### src/rtl/fetch_stage.sv
// fetch_stage: RV32I IF stage + IF/ID register with a req/gnt/rvalid imem port and a one-entry stall hold buffer.
// Optional BTFN_PREDICT_EN: static prediction (JAL and backward branches taken). Rev 1.0
`default_nettype none

module fetch_stage #(
   parameter logic [31:0] RESET_PC = 32'h0000_0000,
   parameter logic [31:0] NOP_INST = 32'h0000_0013
) (
   input  logic        clk,
   input  logic        rst,
   output logic        imem_req,
   output logic [31:0] imem_addr,
   input  logic        imem_gnt,
   input  logic        imem_rvalid,
   input  logic [31:0] imem_rdata,
   input  logic        stall,
   input  logic        flush,
   input  logic [31:0] redirect_pc,
   output logic [31:0] if_id_inst,
   output logic [31:0] if_id_pc,
   output logic        if_id_valid,
   output logic        if_id_pred_taken
);

   typedef enum logic [1:0] {
      S_FETCH   = 2'd0,
      S_WAIT    = 2'd1,
      S_DISCARD = 2'd2
   } state_t;

   state_t      state;
   state_t      state_nxt;
   logic [31:0] pc;
   logic [31:0] next_pc;
   logic        pred_taken;
   logic        deliver;

   logic        buf_full;
   logic [31:0] buf_inst;
   logic [31:0] buf_pc;
   logic        buf_pred;

   // A full hold buffer blocks new requests so at most one word is ever parked.
   assign imem_req  = (state == S_FETCH) && !buf_full && !rst;
   assign imem_addr = pc & ~32'h3;
   assign deliver   = (state == S_WAIT) && imem_rvalid && !flush;

`ifdef BTFN_PREDICT_EN
   logic [31:0] jal_imm;
   logic [31:0] br_imm;
   logic        is_jal;
   logic        is_br_back;
   logic [31:0] target;

   assign jal_imm    = {{12{imem_rdata[31]}}, imem_rdata[19:12], imem_rdata[20],
                        imem_rdata[30:21], 1'b0};
   assign br_imm     = {{20{imem_rdata[31]}}, imem_rdata[7], imem_rdata[30:25],
                        imem_rdata[11:8], 1'b0};
   assign is_jal     = (imem_rdata[6:2] == 5'h1b);
   assign is_br_back = (imem_rdata[6:2] == 5'h18) && imem_rdata[31];
   assign pred_taken = is_jal || is_br_back;
   assign target     = is_jal     ? pc + jal_imm :
                       is_br_back ? pc + br_imm  :
                                    pc + 32'd4;
   assign next_pc    = target & ~32'h3;
`else
   assign pred_taken = 1'b0;
   assign next_pc    = (pc + 32'd4) & ~32'h3;
`endif

   always_ff @(posedge clk or posedge rst) begin
      if (rst) begin
         state <= S_FETCH;
      end else begin
         state <= state_nxt;
      end
   end

   // A flush with a request in flight must still swallow the returning word.
   always_comb begin
      state_nxt = state;
      case (state)
         S_FETCH: begin
            if (imem_req && imem_gnt) begin
               state_nxt = flush ? S_DISCARD : S_WAIT;
            end
         end
         S_WAIT: begin
            if (imem_rvalid) begin
               state_nxt = S_FETCH;
            end else if (flush) begin
               state_nxt = S_DISCARD;
            end
         end
         S_DISCARD: begin
            if (imem_rvalid) begin
               state_nxt = S_FETCH;
            end
         end
         default: state_nxt = S_FETCH;
      endcase
   end

   always_ff @(posedge clk or posedge rst) begin
      if (rst) begin
         pc               <= RESET_PC;
         if_id_valid      <= 1'b0;
         if_id_inst       <= NOP_INST;
         if_id_pc         <= 32'h0;
         if_id_pred_taken <= 1'b0;
         buf_full         <= 1'b0;
         buf_inst         <= NOP_INST;
         buf_pc           <= 32'h0;
         buf_pred         <= 1'b0;
      end else if (flush) begin
         pc               <= redirect_pc & ~32'h3;
         if_id_valid      <= 1'b0;
         if_id_inst       <= NOP_INST;
         if_id_pred_taken <= 1'b0;
         buf_full         <= 1'b0;
      end else if (deliver) begin
         pc <= next_pc;
         if (stall) begin
            buf_full <= 1'b1;
            buf_inst <= imem_rdata;
            buf_pc   <= pc;
            buf_pred <= pred_taken;
         end else begin
            if_id_valid      <= 1'b1;
            if_id_inst       <= imem_rdata;
            if_id_pc         <= pc;
            if_id_pred_taken <= pred_taken;
         end
      end else if (!stall) begin
         if (buf_full) begin
            if_id_valid      <= 1'b1;
            if_id_inst       <= buf_inst;
            if_id_pc         <= buf_pc;
            if_id_pred_taken <= buf_pred;
            buf_full         <= 1'b0;
         end else begin
            if_id_valid      <= 1'b0;
            if_id_inst       <= NOP_INST;
            if_id_pred_taken <= 1'b0;
         end
      end
   end

endmodule

`default_nettype wire

### config.mk
export PLATFORM = ihp-sg13g2
export DESIGN_NAME = fetch_stage
export DESIGN_NICKNAME = d
export VERILOG_FILES = /design/src/rtl/fetch_stage.sv
export SDC_FILE = /design/constraint.sdc
export NUM_CORES = 1
export LEC_CHECK = 0
export BUFFER_PORTS_ARGS = -buffer_cell sg13g2_buf_2
export CAP_MARGIN = 25
export CORE_ASPECT_RATIO = 0.5
export CORE_UTILIZATION = 30
export DETAILED_ROUTE_END_ITERATION = 12
export PLACE_DENSITY_LB_ADDON = 0.08
export SLEW_MARGIN = 40
export SYNTH_ARGS = -nofsm -noshare
export SYNTH_HDL_FRONTEND = slang
export SYNTH_SLANG_ARGS = --single-unit
### constraint.sdc
create_clock -name clk -period 3.5 [get_ports clk]
set_input_delay 0.525 -clock clk [delete_from_list [all_inputs] [get_ports clk]]
set_output_delay 0.525 -clock clk [all_outputs]
set_load 0.01 [all_outputs]
### ihp-sg13g2_excerpts/config.mk
# Some lines of ihp-sg13g2/config.mk
# A value set with ?= is a default, which the design's own settings replace.
export DONT_USE_CELLS += \
sg13g2_lgcp_1 \
sg13g2_sighold \
sg13g2_slgcp_1 \
sg13g2_dfrbp_2
export IO_PLACER_V ?= Metal2
export IO_PLACER_H ?= Metal3
export CORE_MARGIN ?= 17.5
export PLACE_DENSITY ?= 0.65
export MIN_ROUTING_LAYER    ?= Metal2
export MAX_ROUTING_LAYER    ?= Metal5
### ihp-sg13g2_excerpts/tech.lef
# Some lines of ihp-sg13g2/lef/sg13g2_tech.lef
LAYER Metal2
  TYPE ROUTING ;
  DIRECTION VERTICAL ;
  PITCH 0.48 ;
  WIDTH 0.20 ;
END Metal2
LAYER Metal3
  TYPE ROUTING ;
  DIRECTION HORIZONTAL ;
  PITCH 0.42 ;
  WIDTH 0.20 ;
END Metal3
LAYER Metal4
  TYPE ROUTING ;
  DIRECTION VERTICAL ;
  PITCH 0.48 ;
  WIDTH 0.20 ;
END Metal4
LAYER Metal5
  TYPE ROUTING ;
  DIRECTION HORIZONTAL ;
  PITCH 0.42 ;
  WIDTH 0.20 ;
END Metal5
# Some lines of ihp-sg13g2/lef/sg13g2_stdcell.lef
SITE CoreSite
  CLASS CORE ;
  SIZE 0.48 BY 3.78 ;
END CoreSite
### ihp-sg13g2_excerpts/setRC.tcl
# Some lines of ihp-sg13g2/setRC.tcl
# Resistance in kohm and capacitance in pF, per um of wire. Final timing uses extracted values instead.
set_layer_rc -layer Metal2 -resistance 2.53519E-03 -capacitance 1.69121E-04
set_layer_rc -layer Metal3 -resistance 1.54329E-03 -capacitance 1.82832E-04
set_layer_rc -layer Metal4 -resistance 6.31424E-04 -capacitance 1.66454E-04
set_layer_rc -layer Metal5 -resistance 6.84051E-04 -capacitance 8.57431E-05
set_wire_rc -signal -resistance 2.07259E-03 -capacitance 1.73072E-04
set_wire_rc -clock -resistance 2.48603E-03 -capacitance 1.44812E-04
### ihp-sg13g2_excerpts/cells.lib
/* An excerpt, not the whole library; the values are those that the flow read. It holds, for a
   selection of cell families, the type with the most instances after synthesis of the first run. It
   also covers part of the worst setup path after synthesis of the first run. Delay tables are given
   for some arcs of that path. Other cells, attributes and tables are omitted. */
/* ihp-sg13g2/lib/sg13g2_stdcell_typ_1p20V_25C.lib */
library (sg13g2_stdcell_typ_1p20V_25C) {
  delay_model : table_lookup;
  capacitive_load_unit (1,pf);
  leakage_power_unit : "1pW";
  time_unit : "1ns";
  voltage_unit : "1V";
  input_threshold_pct_fall : 50;
  input_threshold_pct_rise : 50;
  nom_temperature : 25;
  nom_voltage : 1.2;
  output_threshold_pct_fall : 50;
  output_threshold_pct_rise : 50;
  slew_lower_threshold_pct_fall : 20;
  slew_lower_threshold_pct_rise : 20;
  slew_upper_threshold_pct_fall : 80;
  slew_upper_threshold_pct_rise : 80;
  operating_conditions (sg13g2_stdcell_typ_1p20V_25C) {
    process : 1;
    temperature : 25;
    voltage : 1.2;
  }
  lu_table_template (TIMING_DELAY_7x7ds1) {
    variable_1 : input_net_transition;
    variable_2 : total_output_net_capacitance;
  }
  cell (sg13g2_buf_8) {
    area : 23.5872;
    pin (X) {
      direction : "output";
      function : "A";
      max_capacitance : 2.4;
      timing () {
        related_pin : "A";
        timing_sense : positive_unate;
        timing_type : combinational;
        cell_rise (TIMING_DELAY_7x7ds1) {
          index_1 ("0.0186, 0.0966, 0.174, 0.3294, 0.6408, 1.263, 2.5074");
          index_2 ("0.001, 0.1872, 0.312, 0.5184, 0.864, 1.44, 2.4");
          values ( \
            "0.0558704, 0.128711, 0.172578, 0.244419, 0.365035, 0.565099, 0.898737", \
            "0.0936785, 0.167695, 0.211413, 0.283443, 0.403843, 0.604508, 0.938082", \
            "0.118276, 0.194256, 0.23788, 0.309986, 0.430223, 0.630608, 0.964049", \
            "0.153844, 0.234287, 0.277558, 0.348997, 0.468887, 0.668695, 1.00243", \
            "0.202884, 0.292883, 0.335451, 0.406911, 0.526009, 0.725633, 1.05896", \
            "0.269509, 0.377137, 0.419155, 0.489546, 0.608051, 0.806617, 1.13888", \
            "0.359444, 0.487487, 0.536873, 0.606497, 0.725066, 0.923544, 1.25452" \
          );
        }
      }
    }
    pin (A) {
      direction : "input";
      capacitance : 0.00856578;
      rise_capacitance : 0.00870885;
      fall_capacitance : 0.00842272;
    }
  }
  cell (sg13g2_dfrbpq_1) {
    area : 48.9888;
    cell_leakage_power : 510.516;
    pin (Q) {
      direction : "output";
      function : "IQ";
      max_capacitance : 0.3;
    }
    pin (CLK) {
      direction : "input";
      capacitance : 0.00276968;
      rise_capacitance : 0.00296935;
      fall_capacitance : 0.00253673;
    }
    pin (D) {
      direction : "input";
      capacitance : 0.00141962;
      rise_capacitance : 0.00140953;
      fall_capacitance : 0.00142972;
    }
    pin (RESET_B) {
      direction : "input";
      capacitance : 0.00508666;
      rise_capacitance : 0.00509659;
      fall_capacitance : 0.00507838;
    }
    ff (IQ,IQN) {
      clear : "RESET_B'";
      clocked_on : "CLK";
      next_state : "D";
    }
  }
  cell (sg13g2_mux2_1) {
    area : 18.144;
    cell_leakage_power : 246.339;
    pin (X) {
      direction : "output";
      function : "(!S*A0)+(S*A1)";
      max_capacitance : 0.3;
    }
    pin (A0) {
      direction : "input";
      capacitance : 0.00278055;
      rise_capacitance : 0.00282301;
      fall_capacitance : 0.00273808;
    }
    pin (A1) {
      direction : "input";
      capacitance : 0.00288461;
      rise_capacitance : 0.0029269;
      fall_capacitance : 0.00284232;
    }
    pin (S) {
      direction : "input";
      capacitance : 0.00505031;
      rise_capacitance : 0.00509659;
      fall_capacitance : 0.00500403;
    }
  }
  cell (sg13g2_nand2_1) {
    area : 7.2576;
    cell_leakage_power : 81.2456;
    pin (Y) {
      direction : "output";
      function : "!(A*B)";
      max_capacitance : 0.3;
    }
    pin (A) {
      direction : "input";
      capacitance : 0.00288593;
      rise_capacitance : 0.00292764;
      fall_capacitance : 0.00284422;
    }
    pin (B) {
      direction : "input";
      capacitance : 0.00297812;
      rise_capacitance : 0.00309603;
      fall_capacitance : 0.0028602;
    }
  }
  cell (sg13g2_nor2_1) {
    area : 7.2576;
    cell_leakage_power : 82.9235;
    pin (Y) {
      direction : "output";
      function : "!(A+B)";
      max_capacitance : 0.3;
    }
    pin (A) {
      direction : "input";
      capacitance : 0.00304068;
      rise_capacitance : 0.00301218;
      fall_capacitance : 0.00306918;
    }
    pin (B) {
      direction : "input";
      capacitance : 0.00291906;
      rise_capacitance : 0.00299277;
      fall_capacitance : 0.00284534;
    }
  }
  cell (sg13g2_nor4_2) {
    area : 21.7728;
    pin (Y) {
      direction : "output";
      function : "!(A+B+C+D)";
      max_capacitance : 0.6;
      timing () {
        related_pin : "B";
        timing_sense : negative_unate;
        timing_type : combinational;
        cell_rise (TIMING_DELAY_7x7ds1) {
          index_1 ("0.0186, 0.0966, 0.174, 0.3294, 0.6408, 1.263, 2.5074");
          index_2 ("0.001, 0.0468, 0.078, 0.1296, 0.216, 0.36, 0.6");
          values ( \
            "0.106402, 0.381209, 0.565723, 0.870422, 1.38039, 2.23012, 3.64633", \
            "0.131772, 0.407908, 0.592791, 0.898184, 1.40872, 2.25888, 3.6756", \
            "0.148284, 0.429142, 0.614416, 0.91995, 1.43094, 2.28123, 3.69725", \
            "0.171035, 0.469407, 0.655678, 0.961455, 1.47611, 2.32276, 3.73989", \
            "0.198486, 0.541047, 0.735455, 1.04524, 1.55715, 2.40812, 3.82583", \
            "0.229612, 0.652975, 0.869757, 1.19948, 1.724, 2.5772, 3.99471", \
            "0.283305, 0.82364, 1.08197, 1.45514, 2.02385, 2.90841, 4.33699" \
          );
        }
      }
    }
    pin (A) {
      direction : "input";
      capacitance : 0.00575888;
      rise_capacitance : 0.00569235;
      fall_capacitance : 0.0058254;
    }
    pin (B) {
      direction : "input";
      capacitance : 0.00571716;
      rise_capacitance : 0.00569981;
      fall_capacitance : 0.0057345;
    }
    pin (C) {
      direction : "input";
      capacitance : 0.00567206;
      rise_capacitance : 0.00570015;
      fall_capacitance : 0.00564397;
    }
    pin (D) {
      direction : "input";
      capacitance : 0.00553397;
      rise_capacitance : 0.00571868;
      fall_capacitance : 0.00534926;
    }
  }
  cell (sg13g2_o21ai_1) {
    area : 9.072;
    pin (Y) {
      direction : "output";
      function : "!((A1+A2)*B1)";
      max_capacitance : 0.3;
      timing () {
        related_pin : "A2";
        timing_sense : negative_unate;
        timing_type : combinational;
        cell_rise (TIMING_DELAY_7x7ds1) {
          index_1 ("0.0186, 0.0966, 0.174, 0.3294, 0.6408, 1.263, 2.5074");
          index_2 ("0.001, 0.0234, 0.039, 0.0648, 0.108, 0.18, 0.3");
          values ( \
            "0.0584838, 0.216364, 0.323736, 0.501108, 0.797254, 1.29094, 2.11355", \
            "0.0878974, 0.251992, 0.359716, 0.537206, 0.834034, 1.32767, 2.1505", \
            "0.108542, 0.286795, 0.394957, 0.572486, 0.869307, 1.3633, 2.186", \
            "0.138326, 0.351492, 0.466028, 0.646014, 0.942668, 1.43697, 2.25916", \
            "0.182284, 0.454787, 0.590403, 0.787454, 1.09313, 1.58775, 2.4096", \
            "0.246029, 0.602823, 0.773941, 1.01491, 1.36082, 1.8818, 2.7062", \
            "0.341258, 0.812032, 1.03885, 1.34698, 1.78162, 2.39048, 3.28783" \
          );
        }
      }
    }
    pin (A1) {
      direction : "input";
      capacitance : 0.00337155;
      rise_capacitance : 0.00346418;
      fall_capacitance : 0.00327892;
    }
    pin (A2) {
      direction : "input";
      capacitance : 0.0033406;
      rise_capacitance : 0.00352754;
      fall_capacitance : 0.00315366;
    }
    pin (B1) {
      direction : "input";
      capacitance : 0.00320963;
      rise_capacitance : 0.00329962;
      fall_capacitance : 0.00311964;
    }
  }
}
Yosys cells after proc, flatten, opt, wreduce, memory -nomap -nowiden
Cells that the tools add are included.
{ "totals": {"register_bits": 165, "in_bits": 70, "out_inout_bits": 99, "elab_cells": 62} }
{ "classes": {"add_sub_neg": 1, "n_eq_ne": 8, "muxes": 27, "n_bitwise": 2, "reduce_logical": 15} }
{ "op_table": {"columns": ["operator", "count"], "rows": [
  ["$mux 32", 11],
  ["$add 32x3->32 const B", 1],
  ["$mux 1", 10],
  ["$mux 2", 5],
  ["$reduce_and 3->1", 3],
  ["$ne 3x3->1 const B", 2],
  ["$pmux 2 s3", 1],
  ["$logic_and 1x1->1", 5],
  ["$ne 2x1->1 const B", 2],
  ["$reduce_bool 2->1", 2],
  ["$logic_not 1->1", 3],
  ["$ne 3x1->1 const B", 1],
  ["$eq 2x1->1 const B", 1],
  ["$eq 2x2->1 const B", 1],
  ["$logic_not 2->1", 1],
  ["$ne 2x2->1 const B", 1],
  ["$not 1->1", 2],
  ["$reduce_and 2->1", 1]
]} }

Longest topological paths before layout
Gate-level depths: netlist of the first run.
{ "depth": {"ltp_word": 6, "mapped_depth": 10, "depth_no_buf": 5} }

Worst setup path before layout of the first run
No wires, ideal clock.
{ "synth_path": {"path_kind": "input port to flip-flop", "start": "in imem_rvalid", "end": "reg pc[17]", "setup_time_ns": 0.128, "arrival_ns": 1.399, "required_time_ns": 3.372, "setup_slack_ns": 1.973, "stages": 7, "n_path_buf": 2, "path_cell_list": "nand4_1 > nor4_2 > buf_8 > buf_16 > nand3_1 > xor2_1 > o21ai_1"} }
{ "synth_via": {"elab_chain_cells": 3} }
{ "synth_rtl": {"columns": ["element", "line", "source"], "rows": [
  ["start, declared", "14", "input logic imem_rvalid,"],
  ["$logic_and 1x1->1 (2 in series)", "46", "assign deliver = (state == S_WAIT) && imem_rvalid && !flush;"],
  ["$reduce_bool 2->1 (no source line)", null, null],
  ["end signal, assigned", "116", "pc <= redirect_pc & ~32'h3;"],
  ["end signal, assigned", "122", "pc <= next_pc;"],
  ["end, declared", "33", "logic [31:0] pc;"]
]} }
Every way passes these cells.
A chain may end at the register's enable or synchronous reset.

Worst setup path after layout of the first run
{ "layout_path": {"start": "in imem_rvalid", "end": "reg if_id_pc[16]"} }
{ "layout_via": {"elab_chain_cells": 4, "word_cells_on_any_way": 5, "cone_classes": "mux: 1; reduce/logical: 4"} }
{ "layout_rtl": {"columns": ["element", "line", "source"], "rows": [
  ["$logic_and 1x1->1 * (2 in series)", "46", null],
  ["$reduce_bool 2->1 (no source line)", null, null],
  ["$reduce_and 3->1 (no source line)", null, null],
  ["end signal, assigned", "131", "if_id_pc <= pc;"],
  ["end signal, assigned", "138", "if_id_pc <= buf_pc;"],
  ["end, declared", "20", "output logic [31:0] if_id_pc,"]
]} }
Every way passes the cells marked *; elsewhere a longest branch is shown, timed or not.

Use of the excerpt's cells after synthesis of the first run
{ "synth_cells_by_type": {"columns": ["lib_cell", "count", "area_um2"], "rows": [
  ["dfrbpq_1", 158, 7740.2],
  ["mux2_1", 118, 2141.0],
  ["nand2_1", 41, 297.6],
  ["nor2_1", 40, 290.3],
  ["o21ai_1", 39, 353.8],
  ["buf_8", 8, 188.7],
  ["nor4_2", 2, 43.5],
  ["other types (23)", 211, 2165.3],
  ["total", 617, 13220.4]
]} }

Worst setup path after synthesis of the first run, arc by arc
No wires, ideal clock.
{ "synth_launch": {"path_kind": "input port to flip-flop", "port_arrival_ns": 0.5250} }
{ "synth_arcs": {"columns": ["lib_cell", "pins", "edges", "input_transition_ns", "load_pF", "cell_delay_ns"], "rows": [
  ["nand4_1", "D to Y", "rise to fall", 0.0000, 0.0173, 0.2054],
  ["nor4_2", "B to Y", "fall to rise", 0.2266, 0.0087, 0.2042],
  ["buf_8", "A to X", "rise to rise", 0.1482, 0.0412, 0.1263],
  ["buf_16", "A to X", "rise to rise", 0.0393, 0.0321, 0.0722],
  ["nand3_1", "B to Y", "rise to fall", 0.0229, 0.0050, 0.0793],
  ["xor2_1", "B to X", "fall to fall", 0.0830, 0.0032, 0.1127],
  ["o21ai_1", "A2 to Y", "fall to rise", 0.0510, 0.0014, 0.0736]
]} }
{ "synth_path_end": {"arrival_ns": 1.3988, "required_time_ns": 3.3717, "setup_slack_ns": 1.9729} }

==> results of run 1 <==
per-stage QoR:
step	power (W)	cells	hold WS, ns	worst slack (ns)
6_report	0.006108	853	0.3004	1.512
2_1_floorplan	0.003194	621	0.2815	0.07750
5_1_grt	0.006300	853	0.3161	1.331
3_5_place_dp	0.003378	802	0.2940	1.188
3_3_place_gp	0.003374	802	0.2936	1.186
4_1_cts	0.006157	853	0.3021	1.517
how the worst max path moves through the flow:
stage / end / cells after the start / start / slack [ns]
3_3_place_gp: if_id_pc[15]$_DFFE_PP0P_ / 8 / imem_rvalid / 1.19
5_1_grt: if_id_pc[15]$_DFFE_PP0P_ / 8 / imem_rvalid / 1.33
3_5_place_dp: if_id_pc[17]$_DFFE_PP0P_ / 8 / imem_rvalid / 1.19
2_1_floorplan: buf_full$_DFFE_PP0P_ / 1 / rst / 0.08
6_report: if_id_pc[16]$_DFFE_PP0P_ / 8 / imem_rvalid / 1.51
4_1_cts: if_id_pc[15]$_DFFE_PP0P_ / 8 / imem_rvalid / 1.52
state kept, by name, summed over array words and instances, names as in the netlist:
name,count
buf_inst,32
if_id_inst,32
buf_pc,30
if_id_pc,30
pc,30
state,2
buf_full,1
if_id_valid,1
cell type report:
type                            count  share of cell area, %
Clock buffer                       49                  13.15
Sequential cell                   158                  45.80
Timing Repair Buffer              238                  12.06
Multi-Input combinational cell    395                  28.52
Inverter                            6                 0.1932
Tie cell                            5                 0.2147
Clock inverter                      2                0.06441
critical path, cell delays in order:
cell	delay [ns]
buf_2	0.08
nand3b_1	0.17
nor2_1	0.28
buf_1	0.27
buf_1	0.24
buf_1	0.27
mux2_1	0.21
mux2_1	0.11
metal layers:
layer | global-route usage [%] | share of wire (%) | vias up
Metal1 | - | - | 2769
Metal2 | 15.80 | 59 | 2243
Metal3 | 9.035 | 40 | 12
Metal4 | 0 | 0.18 | 0
Metal5 | 0 | 0 | -
power breakdown:
group          total (W)  switching [W]  internal, W
combinational   0.000424       0.000178     0.000246
clock            0.00276       0.000730      0.00203
sequential       0.00292       0.000118      0.00281
total            0.00611        0.00103      0.00508
cells in the final DEF, fill, tap and decap left out:
master / instances
nor4_2: 2
nor2b_1: 2
nand4_1: 10
nor2_1: 40
and4_1: 5
buf_1: 75
or2_1: 1
buf_8: 1
buf_2: 162
mux2_1: 118
buf_16: 49
and2_1: 11
nor4_1: 1
a21oi_1: 37
dfrbpq_1: 158
xnor2_1: 6
a22oi_1: 30
mux2_2: 1
o21ai_1: 39
xor2_1: 23
nand2_1: 41
inv_1: 8
nor3_2: 1
nand3b_1: 2
nand3_1: 18
nor3_1: 3
tielo: 5
nand2b_1: 3
and3_1: 1
kinds of logic after synthesis:
group	synth area share, %
compound gates	7.677
xor+xnor	3.184
buf+inv	4.941
flops	58.55
mux	16.35
other cells	0.05490
simple gates	9.250
==> metrics.csv, run 1 <==
metric,value,unit
finalSetupTns,0,ns
syn_area_per_cell,21.43,sq um
portBuffers,161,
status,"complete, but fails checks",
fill_cells,2594,
holdPathStages,2,
area_growth,27.83,%
report.final.slew_viol_count,0,
antenna_found_initial,0,
power_density,361.4,mW/mm^2
drc,0,
violations,max-fanout violations,
clockRootBuffer,buf_16,
hp-class,register to register,
max-cap-violations,0,
cts_setup_buffers,0,
relSlewSlack,80.51,%
finalNetCount,923,
diodes,0,
netlist_area,0.01322,sq mm
ys_seq_area_share,58.55,%
reg2reg_slack,1.58,ns
vias_per_cell,5.890,
crit_path_end_kind,register,
overflow,0,
wl_per_cell,32.41,microns
place.gp.congestion,0.4858,
wl_metal3,11150,microns
min_period,1.988,ns
clockBufferDepth,3,
stdcell_area,0.01690,sq mm
cp_max_fo,8,
area.sequential,0.007740,sq mm
rsz0062_at_grt,false,
r2r_end,if_id_pc[16]$_DFFE_PP0P_,
fmax,503.0,MHz
die_h,183.4,microns
ys_types,30,
start_util,31.08,%
ys_seq_elements,158,
yosysMostFrequentCell,dfrbpq_1,
vdd_ir_drop_max,4.810,mV
period_share,56.80,%
grt_pass1_vias,5700,
yosys_warnings,1,
tritoncts,done,
placedInstanceArea,0.01467,sq mm
grt_pass1_wl,42040,microns
io_pins,169,
dieArea,0.06088,sq mm
multi_input_area,0.004821,sq mm
syn_inst,617,
synthTopCellsByArea,"dfrbpq_1 59%, mux2_1 16%, o21ai_1 2.7%",
worst-setup-path-type,primary input to register,
worstSetupStartpointType,primary input,
worst_pin_slew,0.4888,ns
vias,5024,
drv_fanout,1,
worstRegToRegCells,7,
worstHoldStart,if_id_inst[23]$_DFFE_PP0P_,
nWellTaps,0,
cts_num_sinks,158,
whs_endpoint,if_id_inst[23]$_DFFE_PP0P_,
drive_gt1_share,25.32,%
yosys_most_used_dff,dfrbpq_1,
timing.rr.start,state[0]$_DFFE_PP0P_,
wl_metal4,51,microns
numCtsBuffers,49,
ant_nets,0,
cts_resized,0,
core,0.04254,sq mm
synth_common_cells,"158 x dfrbpq_1, 118 x mux2_1, 41 x nand2_1, 40 x nor2_1, 39 x o21ai_1",
clk_pin_slew,0.02,ns
setup_violations,0,
fp-row-count,38,
power_leakage,1728,nW
yosys.area.top_type_share,58.55,%
fin_util,39.73,%
grt.total_usage,6.016,%
required,3.67,ns
hpwl,21190,microns
ctsHoldBuffers,0,
skew,0.006762,ns
die_w,331.9,microns
drt-pass1-iter-count,4,
cts-htree-levels,5,
drt-metal2-wl,16450,microns
finalHoldViolCount,0,
drt-initial-drc-count,202,
clkLatencyLatePin,0.29,ns
grt_start_max_net_pins,17,
drt_wl_total,27650,microns
synth_top_area_cell,dfrbpq_1,
worstPathArrival,2.16,ns
Note: power is estimated with default switching activity, not from simulation.
==> run 2, diff against run 1 <==
--- a/config.mk
+++ b/config.mk
@@ -5,6 +5,7 @@
 export SDC_FILE = /design/constraint.sdc
 export NUM_CORES = 1
 export LEC_CHECK = 0
+export ABC_AREA = 1
 export BUFFER_PORTS_ARGS = -buffer_cell sg13g2_buf_2
 export CAP_MARGIN = 25
 export CORE_ASPECT_RATIO = 0.5
==> constraint.sdc (replaced) <==
create_clock -name clk -period 1.64 [get_ports clk]
set_input_delay 0.246 -clock clk [delete_from_list [all_inputs] [get_ports clk]]
set_output_delay 0.246 -clock clk [all_outputs]
set_load 0.01 [all_outputs]
==> run 2 against run 1 <==
- the run ends with max-fanout violations, negative setup slack unresolved
- cell area is 7.1% higher
- combinational power rose to 4.9 times the previous value
- first-iteration DRC count grew 7.4%
- critical endpoint is now pc[28]$_DFFE_PP0P_
==> metrics.csv, run 2 <==
metric,value,unit,change
netlist_area,0.01326,sq mm,was 0.01322 sq mm
switchingPower,0.003038,W,was 0.001026 W
top_usage_layer,Metal2,,unchanged
synth_compound_area_share,12.96,%,was 7.677%
fmax,491.5,MHz,
antenna_found_initial,0,,unchanged
overflow,0,,unchanged
grt_pass1_wl,49040,microns,"was 42,040 microns"
place_ws,-0.4476,ns,was 1.188 ns
muxShareOfSynthArea,7.803,%,was 16.35%
synth_comb_area_leader,simple AND/OR/NAND/NOR gates,,was multiplexers
relSlewSlack,88.05,%,was 80.51%
finalHoldViolCount,0,,unchanged
fp-row-count,38,,unchanged
portBuffers,161,,unchanged
grt.total_usage,6.954,%,was 6.016%
drt-initial-drc-count,217,,was 202
power_leakage,1653,nW,was 1728 nW
clkPwrFrac,38.6,%,was 45.2%
grt.metal3_usage,11.26,%,was 9.035%
cp_common_cell,nor3_2,,was buf_1
die_w,332.3,microns,was 331.9 microns
report.final.slew_viol_count,0,,unchanged
start_util,31.11,%,was 31.08%
pwr-share-seq,47.9,%,about the same
crit_path_end_kind,register,,unchanged
synth_xor_area_share,0.5476,%,was 3.184%
clk_pin_slew,0.02,ns,about the same
drc,0,,unchanged
yosys.area_share.simple,15.13,%,was 9.250%
cts_num_sinks,158,,unchanged
worst-setup-path-type,register to register,,was primary input to register
tritoncts,done,,unchanged
stdcell_count,1076,,was 853
yosys_warnings,1,,unchanged
fin_util,42.47,%,was 39.73%
ant_nets,0,,unchanged
max-cap-violations,0,,unchanged
ys_seq_area_share,58.40,%,was 58.55%
worstPathArrival,2.20,ns,was 2.16 ns
wl_per_cell,29.61,microns,was 32.41 microns
core,0.04261,sq mm,was 0.04254 sq mm
cts-htree-levels,5,,unchanged
hpwl,24620,microns,"was 21,190 microns"
power.share.switching,19.87,%,was 16.80%
area_growth,36.50,%,was 27.83%
clockRootBuffer,buf_16,,unchanged
vias_per_cell,5.791,,was 5.890
cp_max_fo,5,,was 8
synth_top_area_cell,dfrbpq_1,,unchanged
internal_power,0.01225,W,was 0.005080 W
largestRegisters,"buf_inst x32, if_id_inst x32",,unchanged
use_metal4,0,%,unchanged
nWellTaps,0,,unchanged
p_comb_share,13.5,%,was 6.9%
clockBufferDepth,3,,unchanged
layout_commonest_cell,buf_2,,unchanged
dp_cells,1016,,was 802
wl_metal3,13950,microns,"was 11,150 microns"
rsz0062_at_grt,true,,was false
synth_common_cells,"158 x dfrbpq_1, 115 x nand2_1, 80 x o21ai_1, 57 x mux2_1, 55 x buf_1",,"was 158 x dfrbpq_1, 118 x mux2_1, 41 x nand2_1, 40 x nor2_1, 39 x o21ai_1"
clkLatencyLatePin,0.29,ns,about the same
yosys_most_used_dff,dfrbpq_1,,unchanged
drive_gt1_share,24.63,%,was 25.32%
drt_wl_total,31860,microns,"was 27,650 microns"
timing.rr.start,pc[2]$_DFFE_PP0P_,,was state[0]$_DFFE_PP0P_
slowest_stage,dfrbpq_2,,was nor2_1
worstHoldStart,imem_rdata[1],,was if_id_inst[23]$_DFFE_PP0P_
metal2_usage,17.21,%,was 15.80%
synthTopCellsByArea,"dfrbpq_1 58%, mux2_1 7.8%, nand2_1 6.3%",,"was dfrbpq_1 59%, mux2_1 16%, o21ai_1 2.7%"
vias,6231,,"was 5,024"
syn_inst,744,,was 617
setup_violations,11,,was 0
grt_start_max_net_pins,17,,unchanged
worstSetupStartpointType,register,,was primary input
place.gp.congestion,0.5009,,was 0.4858
ys_seq_elements,158,,unchanged
final_cell_mix,"177 x buf_2, 155 x dfrbpq_1, 140 x buf_1",,"was 162 x buf_2, 158 x dfrbpq_1, 118 x mux2_1"
yosys.area.top_type_share,58.40,%,was 58.55%
drt-pass1-iter-count,4,,unchanged
ys_types,24,,was 30
finalNetCount,1146,,was 923
diodes,0,,unchanged
syn_area_per_cell,17.82,sq um,was 21.43 sq um
hp-class,primary input to register,,was register to register
final.setup.worst_slack,-0.3946,ns,was 1.512 ns
min_period,2.035,ns,
dieArea,0.06102,sq mm,was 0.06088 sq mm
drt-metal2-wl,17680,microns,"was 16,450 microns"
die_h,183.6,microns,was 183.4 microns
required,1.81,ns,was 3.67 ns
yosysMostFrequentCell,dfrbpq_1,,unchanged
skew,0.007146,ns,was 0.006762 ns
numCtsBuffers,49,,unchanged
drv_fanout,1,,unchanged
status,"complete, but fails checks",,unchanged
worst_pin_slew,0.2995,ns,was 0.4888 ns
wl_metal4,232,microns,was 51 microns
power_density,844.9,mW/mm^2,was 361.4 mW/mm^2
crit_start,pc[2]$_DFFE_PP0P_,,was imem_rvalid
violations,"max-fanout violations, negative setup slack",,was max-fanout violations
io_pins,169,,unchanged
crit_chain,nand3_1 > nor3_2 > nand4_1 > buf_2 > nor3_2 > nand4_1 > nor3_2 > nand4_1 > nor3_2 > nand4_1 > nor3_2 > buf_8 > nand2_2 > nand2b_1 > nand3_1,,was buf_2 > nand3b_1 > nor2_1 > buf_1 > buf_1 > buf_1 > mux2_1 > mux2_1
vdd_ir_drop_max,7.154,mV,was 4.810 mV
crit_path_max_incr_delay,0.18,ns,was 0.28 ns
period_share,124.1,%,
grt_pass1_vias,6877,,"was 5,700"
## run 2: worst max-delay path, delay by kind of cell (launching register included)
| kind | cells | cell delay, ns |
|---|---|---|
| flip-flops | 1 | 0.18 |
| buffers and inverters | 2 | 0.22 |
| AND/OR/NAND/NOR | 13 | 1.50 |
## run 2: cells by family after synthesis
family                    after synthesis
and+or+nand+nor                       241
AOI/OAI and AO/OA                     178
DFF                                   158
buffers and inverters                 104
muxes                                  57
xor gates and xnor gates                5
other                                   1
## run 2: power groups by stage
stage / Combinational (W) / Sequential, W / Clock [W]
floorplan: 0.00109 / 0.00737 / 0
global placement: 0.00211 / 0.00735 / 0
detailed placement: 0.00210 / 0.00737 / 0
CTS: 0.00211 / 0.00734 / 0.00597
global route: 0.00232 / 0.00744 / 0.00616
finish: 0.00206 / 0.00733 / 0.00591
## run 2: timing repair
| item | in CTS | in global routing |
|---|---|---|
| pin swaps | 2 | 3 |
| gates resized for setup | 3 | 6 |
| hold buffers | 0 | 0 |
| setup buffers | 4 | 5 |
| endpoints found under the setup margin | 11 | 13 |
## run 2: metal layers
metal   up-vias  part of all wire, %
Metal5        -                    0
Metal4        0                 0.73
Metal2     2818                   55
Metal1     3371                    -
Metal3       42                   44
## run 2: per-stage QoR
| step | setup TNS (ns) | instance area, sq um | hold WS (ns) | power (W) |
|---|---|---|---|---|
| 4_1_cts | -3.207 | 18040 | 0.07167 | 0.01542 |
| 6_report | -3.102 | 18100 | 0.1081 | 0.01529 |
| 5_1_grt | -5.504 | 18100 | 0.08960 | 0.01592 |
| 2_1_floorplan | -3.156 | 13310 | 0.2680 | 0.008452 |
| 3_5_place_dp | -3.389 | 15750 | 0.2812 | 0.009466 |
| 3_3_place_gp | -3.150 | 15750 | 0.2792 | 0.009462 |
## run 2: final timing paths
kind,slack [ns],depth (start not counted),to
hold reg to reg,0.29,2,buf_pc[7]$_DFFE_PP0P_
hold / removal,0.11,2,buf_inst[1]$_DFFE_PP1P_
setup reg to reg,-0.39,15,pc[28]$_DFFE_PP0P_
min in group asynchronous,0.35,3,buf_inst[22]$_DFFE_PP0P_
setup / recovery,-0.39,15,pc[28]$_DFFE_PP0P_
max in group asynchronous,0.84,4,if_id_pc[26]$_DFFE_PP0P_
## run 2: layout make-up
cell class | instances | area [sq um]
Fill cell | 2628 | 24510
Sequential cell | 158 | 7746
Multi-Input combinational cell | 481 | 4872
Timing Repair Buffer | 333 | 2936
Clock buffer | 49 | 2223
Inverter | 48 | 272.2
Tie cell | 5 | 36.29
Clock inverter | 2 | 10.89
==> run 3, diff against run 2 <==
==> constraint.sdc (replaced) <==
create_clock -name clk -period 2.4 [get_ports clk]
set_input_delay 0.36 -clock clk [delete_from_list [all_inputs] [get_ports clk]]
set_output_delay 0.36 -clock clk [all_outputs]
set_load 0.01 [all_outputs]
==> run 3 against run 2 <==
- the run ends with max-fanout violations unresolved
- worst hold slack improved by 0.12 ns
- utilization decreased by 1.1 points
- die area stayed put
- critical endpoint unchanged
- largest cell class unchanged
==> metrics.csv, run 3 (synthesis gave the netlist of run 2 again) <==
metric,value,unit,change
hpwl,24070,microns,"was 24,620 microns"
skew,0.008749,ns,was 0.007146 ns
clkLatencyLatePin,0.29,ns,about the same
max-cap-violations,0,,unchanged
worst_pin_slew,0.3549,ns,was 0.2995 ns
power_density,589.7,mW/mm^2,was 844.9 mW/mm^2
worst-setup-path-type,register to register,,unchanged
core,0.04261,sq mm,unchanged
vdd_ir_drop_max,9.350,mV,was 7.154 mV
crit_path_max_incr_delay,0.21,ns,was 0.18 ns
clockBufferDepth,3,,unchanged
wl_metal3,13590,microns,"was 13,950 microns"
slowest_stage,dfrbpq_2,,unchanged
violations,max-fanout violations,,"was max-fanout violations, negative setup slack"
crit_path_end_kind,register,,unchanged
power_leakage,1676,nW,was 1653 nW
largestRegisters,"buf_inst x32, if_id_inst x32",,unchanged
grt_pass1_vias,6666,,"was 6,877"
grt.total_usage,6.777,%,was 6.954%
report.final.slew_viol_count,0,,unchanged
drt-metal2-wl,17780,microns,"was 17,680 microns"
cts_num_sinks,158,,unchanged
crit_chain,nand3_1 > nor3_2 > nand4_1 > buf_4 > nor3_2 > nand4_1 > nor3_2 > nand4_1 > nor3_2 > nand4_1 > buf_4 > nor3_2 > buf_8 > nand2_2 > nand2b_1 > nand3_1,,was nand3_1 > nor3_2 > nand4_1 > buf_2 > nor3_2 > nand4_1 > nor3_2 > nand4_1 > nor3_2 > nand4_1 > nor3_2 > buf_8 > nand2_2 > nand2b_1 > nand3_1
finalHoldViolCount,0,,unchanged
nWellTaps,0,,unchanged
dieArea,0.06102,sq mm,unchanged
reg2reg_slack,0.1,ns,was -0.39 ns
tritoncts,done,,unchanged
fp-row-count,38,,unchanged
drive_gt1_share,23.67,%,was 24.63%
top_usage_layer,Metal2,,unchanged
drc,0,,unchanged
overflow,0,,unchanged
required,2.56,ns,was 1.81 ns
worstPathArrival,2.46,ns,was 2.20 ns
cp_common_cell,nor3_2,,unchanged
wl_metal4,182,microns,was 232 microns
final_cell_mix,"170 x buf_2, 155 x dfrbpq_1, 118 x buf_1",,"was 177 x buf_2, 155 x dfrbpq_1, 140 x buf_1"
min_period,2.303,ns,was 2.035 ns
layout_commonest_cell,buf_2,,unchanged
use_metal4,0.04267,%,was 0%
ant_nets,0,,unchanged
die_h,183.6,microns,unchanged
antenna_found_initial,0,,unchanged
clockRootBuffer,buf_16,,unchanged
vias,6181,,"was 6,231"
worstHoldStart,imem_rdata[0],,was imem_rdata[1]
power.total,0.01039,W,was 0.01529 W
start_util,31.11,%,unchanged
hold-worst-slack,0.2254,ns,was 0.1081 ns
numCtsBuffers,49,,unchanged
diodes,0,,unchanged
worstRegToRegCells,16,,was 15
drv_fanout,1,,unchanged
cts-htree-levels,5,,unchanged
clk_pin_slew,0.02,ns,about the same
placedInstanceArea,0.01513,sq mm,was 0.01575 sq mm
setup_violations,0,,was 11
whs_endpoint,buf_inst[0]$_DFFE_PP1P_,,was buf_inst[1]$_DFFE_PP1P_
path_delay_family,simple AND/OR/NAND/NOR gates,,unchanged
drt-pass1-iter-count,4,,unchanged
period_share,95.96,%,was 124.1%
fmax,434.2,MHz,was 491.5 MHz
holdPathStages,2,,unchanged
timing.rr.start,pc[2]$_DFFE_PP0P_,,unchanged
wl_per_cell,30.49,microns,was 29.61 microns
cp_max_fo,6,,was 5
grt_start_max_net_pins,17,,unchanged
grt_pass1_wl,47550,microns,"was 49,040 microns"
metal2_usage,16.97,%,was 17.21%
finalNetCount,1105,,"was 1,146"
stdcell_area,0.01762,sq mm,was 0.01810 sq mm
hp-class,primary input to register,,unchanged
r2r_end,pc[28]$_DFFE_PP0P_,,unchanged
relSlewSlack,85.85,%,was 88.05%
status,"complete, but fails checks",,unchanged
drt-initial-drc-count,227,,was 217
rsz0062_at_grt,true,,unchanged
grt.metal3_usage,10.78,%,was 11.26%
io_pins,169,,unchanged
timing.critical_path.buf_inv,3,,was 2
die_w,332.3,microns,unchanged
portBuffers,161,,unchanged
vias_per_cell,5.972,,was 5.791
place.gp.congestion,0.5031,,was 0.5009
worstSetupStartpointType,register,,unchanged
drt_wl_total,31560,microns,"was 31,860 microns"
area_growth,32.92,%,was 36.50%
[run 3: changes by cell type in the layout (fill, tap and decap cells not counted), sizes merged]
cell and change:
buf -41
[run 3: metal layers]
layer | vias up | share of wire (%)
Metal1 | 3290 | -
Metal3 | 36 | 43
Metal2 | 2853 | 56
Metal5 | - | 0.038
Metal4 | 2 | 0.58
[run 3: how the worst max path moves through the flow]
stage,start,to,slack [ns],depth (start not counted)
finish,pc[2]$_DFFE_PP0P_,pc[28]$_DFFE_PP0P_,0.1,16
global route,pc[2]$_DFFE_PP0P_,pc[31]$_DFFE_PP0P_,-0.08,15
CTS,pc[2]$_DFFE_PP0P_,pc[30]$_DFFE_PP0P_,0.009,14
detailed placement,pc[2]$_DFFE_PP0P_,pc[31]$_DFFE_PP0P_,-0.07,13
global placement,pc[2]$_DFFE_PP0P_,pc[30]$_DFFE_PP0P_,-0.02,14
floorplan,rst,imem_req,0.17,3
[run 3: through the flow]
step                      TNS [ns]  util, %  setup slack, ns  std cells
after floorplan                  0        -           0.1696        748
after global placement    -0.01975    35.51         -0.01958        960
after detailed placement   -0.1736    35.51         -0.06806        960
after CTS                        0    40.84         0.008993       1013
after global routing       -0.3276    41.35         -0.08467       1035
final                            0    41.35          0.09703       1035
[run 3: area by class of cell]
| type | instances | area (sq um) |
|---|---|---|
| Inverter | 48 | 279.4 |
| Sequential cell | 158 | 7746 |
| Clock buffer | 49 | 2223 |
| Tie cell | 5 | 36.29 |
| Fill cell | 2655 | 24990 |
| Multi-Input combinational cell | 481 | 4859 |
| Timing Repair Buffer | 292 | 2466 |
| Clock inverter | 2 | 10.89 |
[run 3: where the power goes]
group / switching (W) / internal (W)
clock network: 0.00107 / 0.00296
logic: 0.000695 / 0.000659
registers: 0.000297 / 0.00471
[run 3: timing repair]
action	CTS	global route
hold buffers	0	0
pin swaps	2	19
setup endpoints to repair	5	9
setup buffers	2	22
resized for setup	1	11
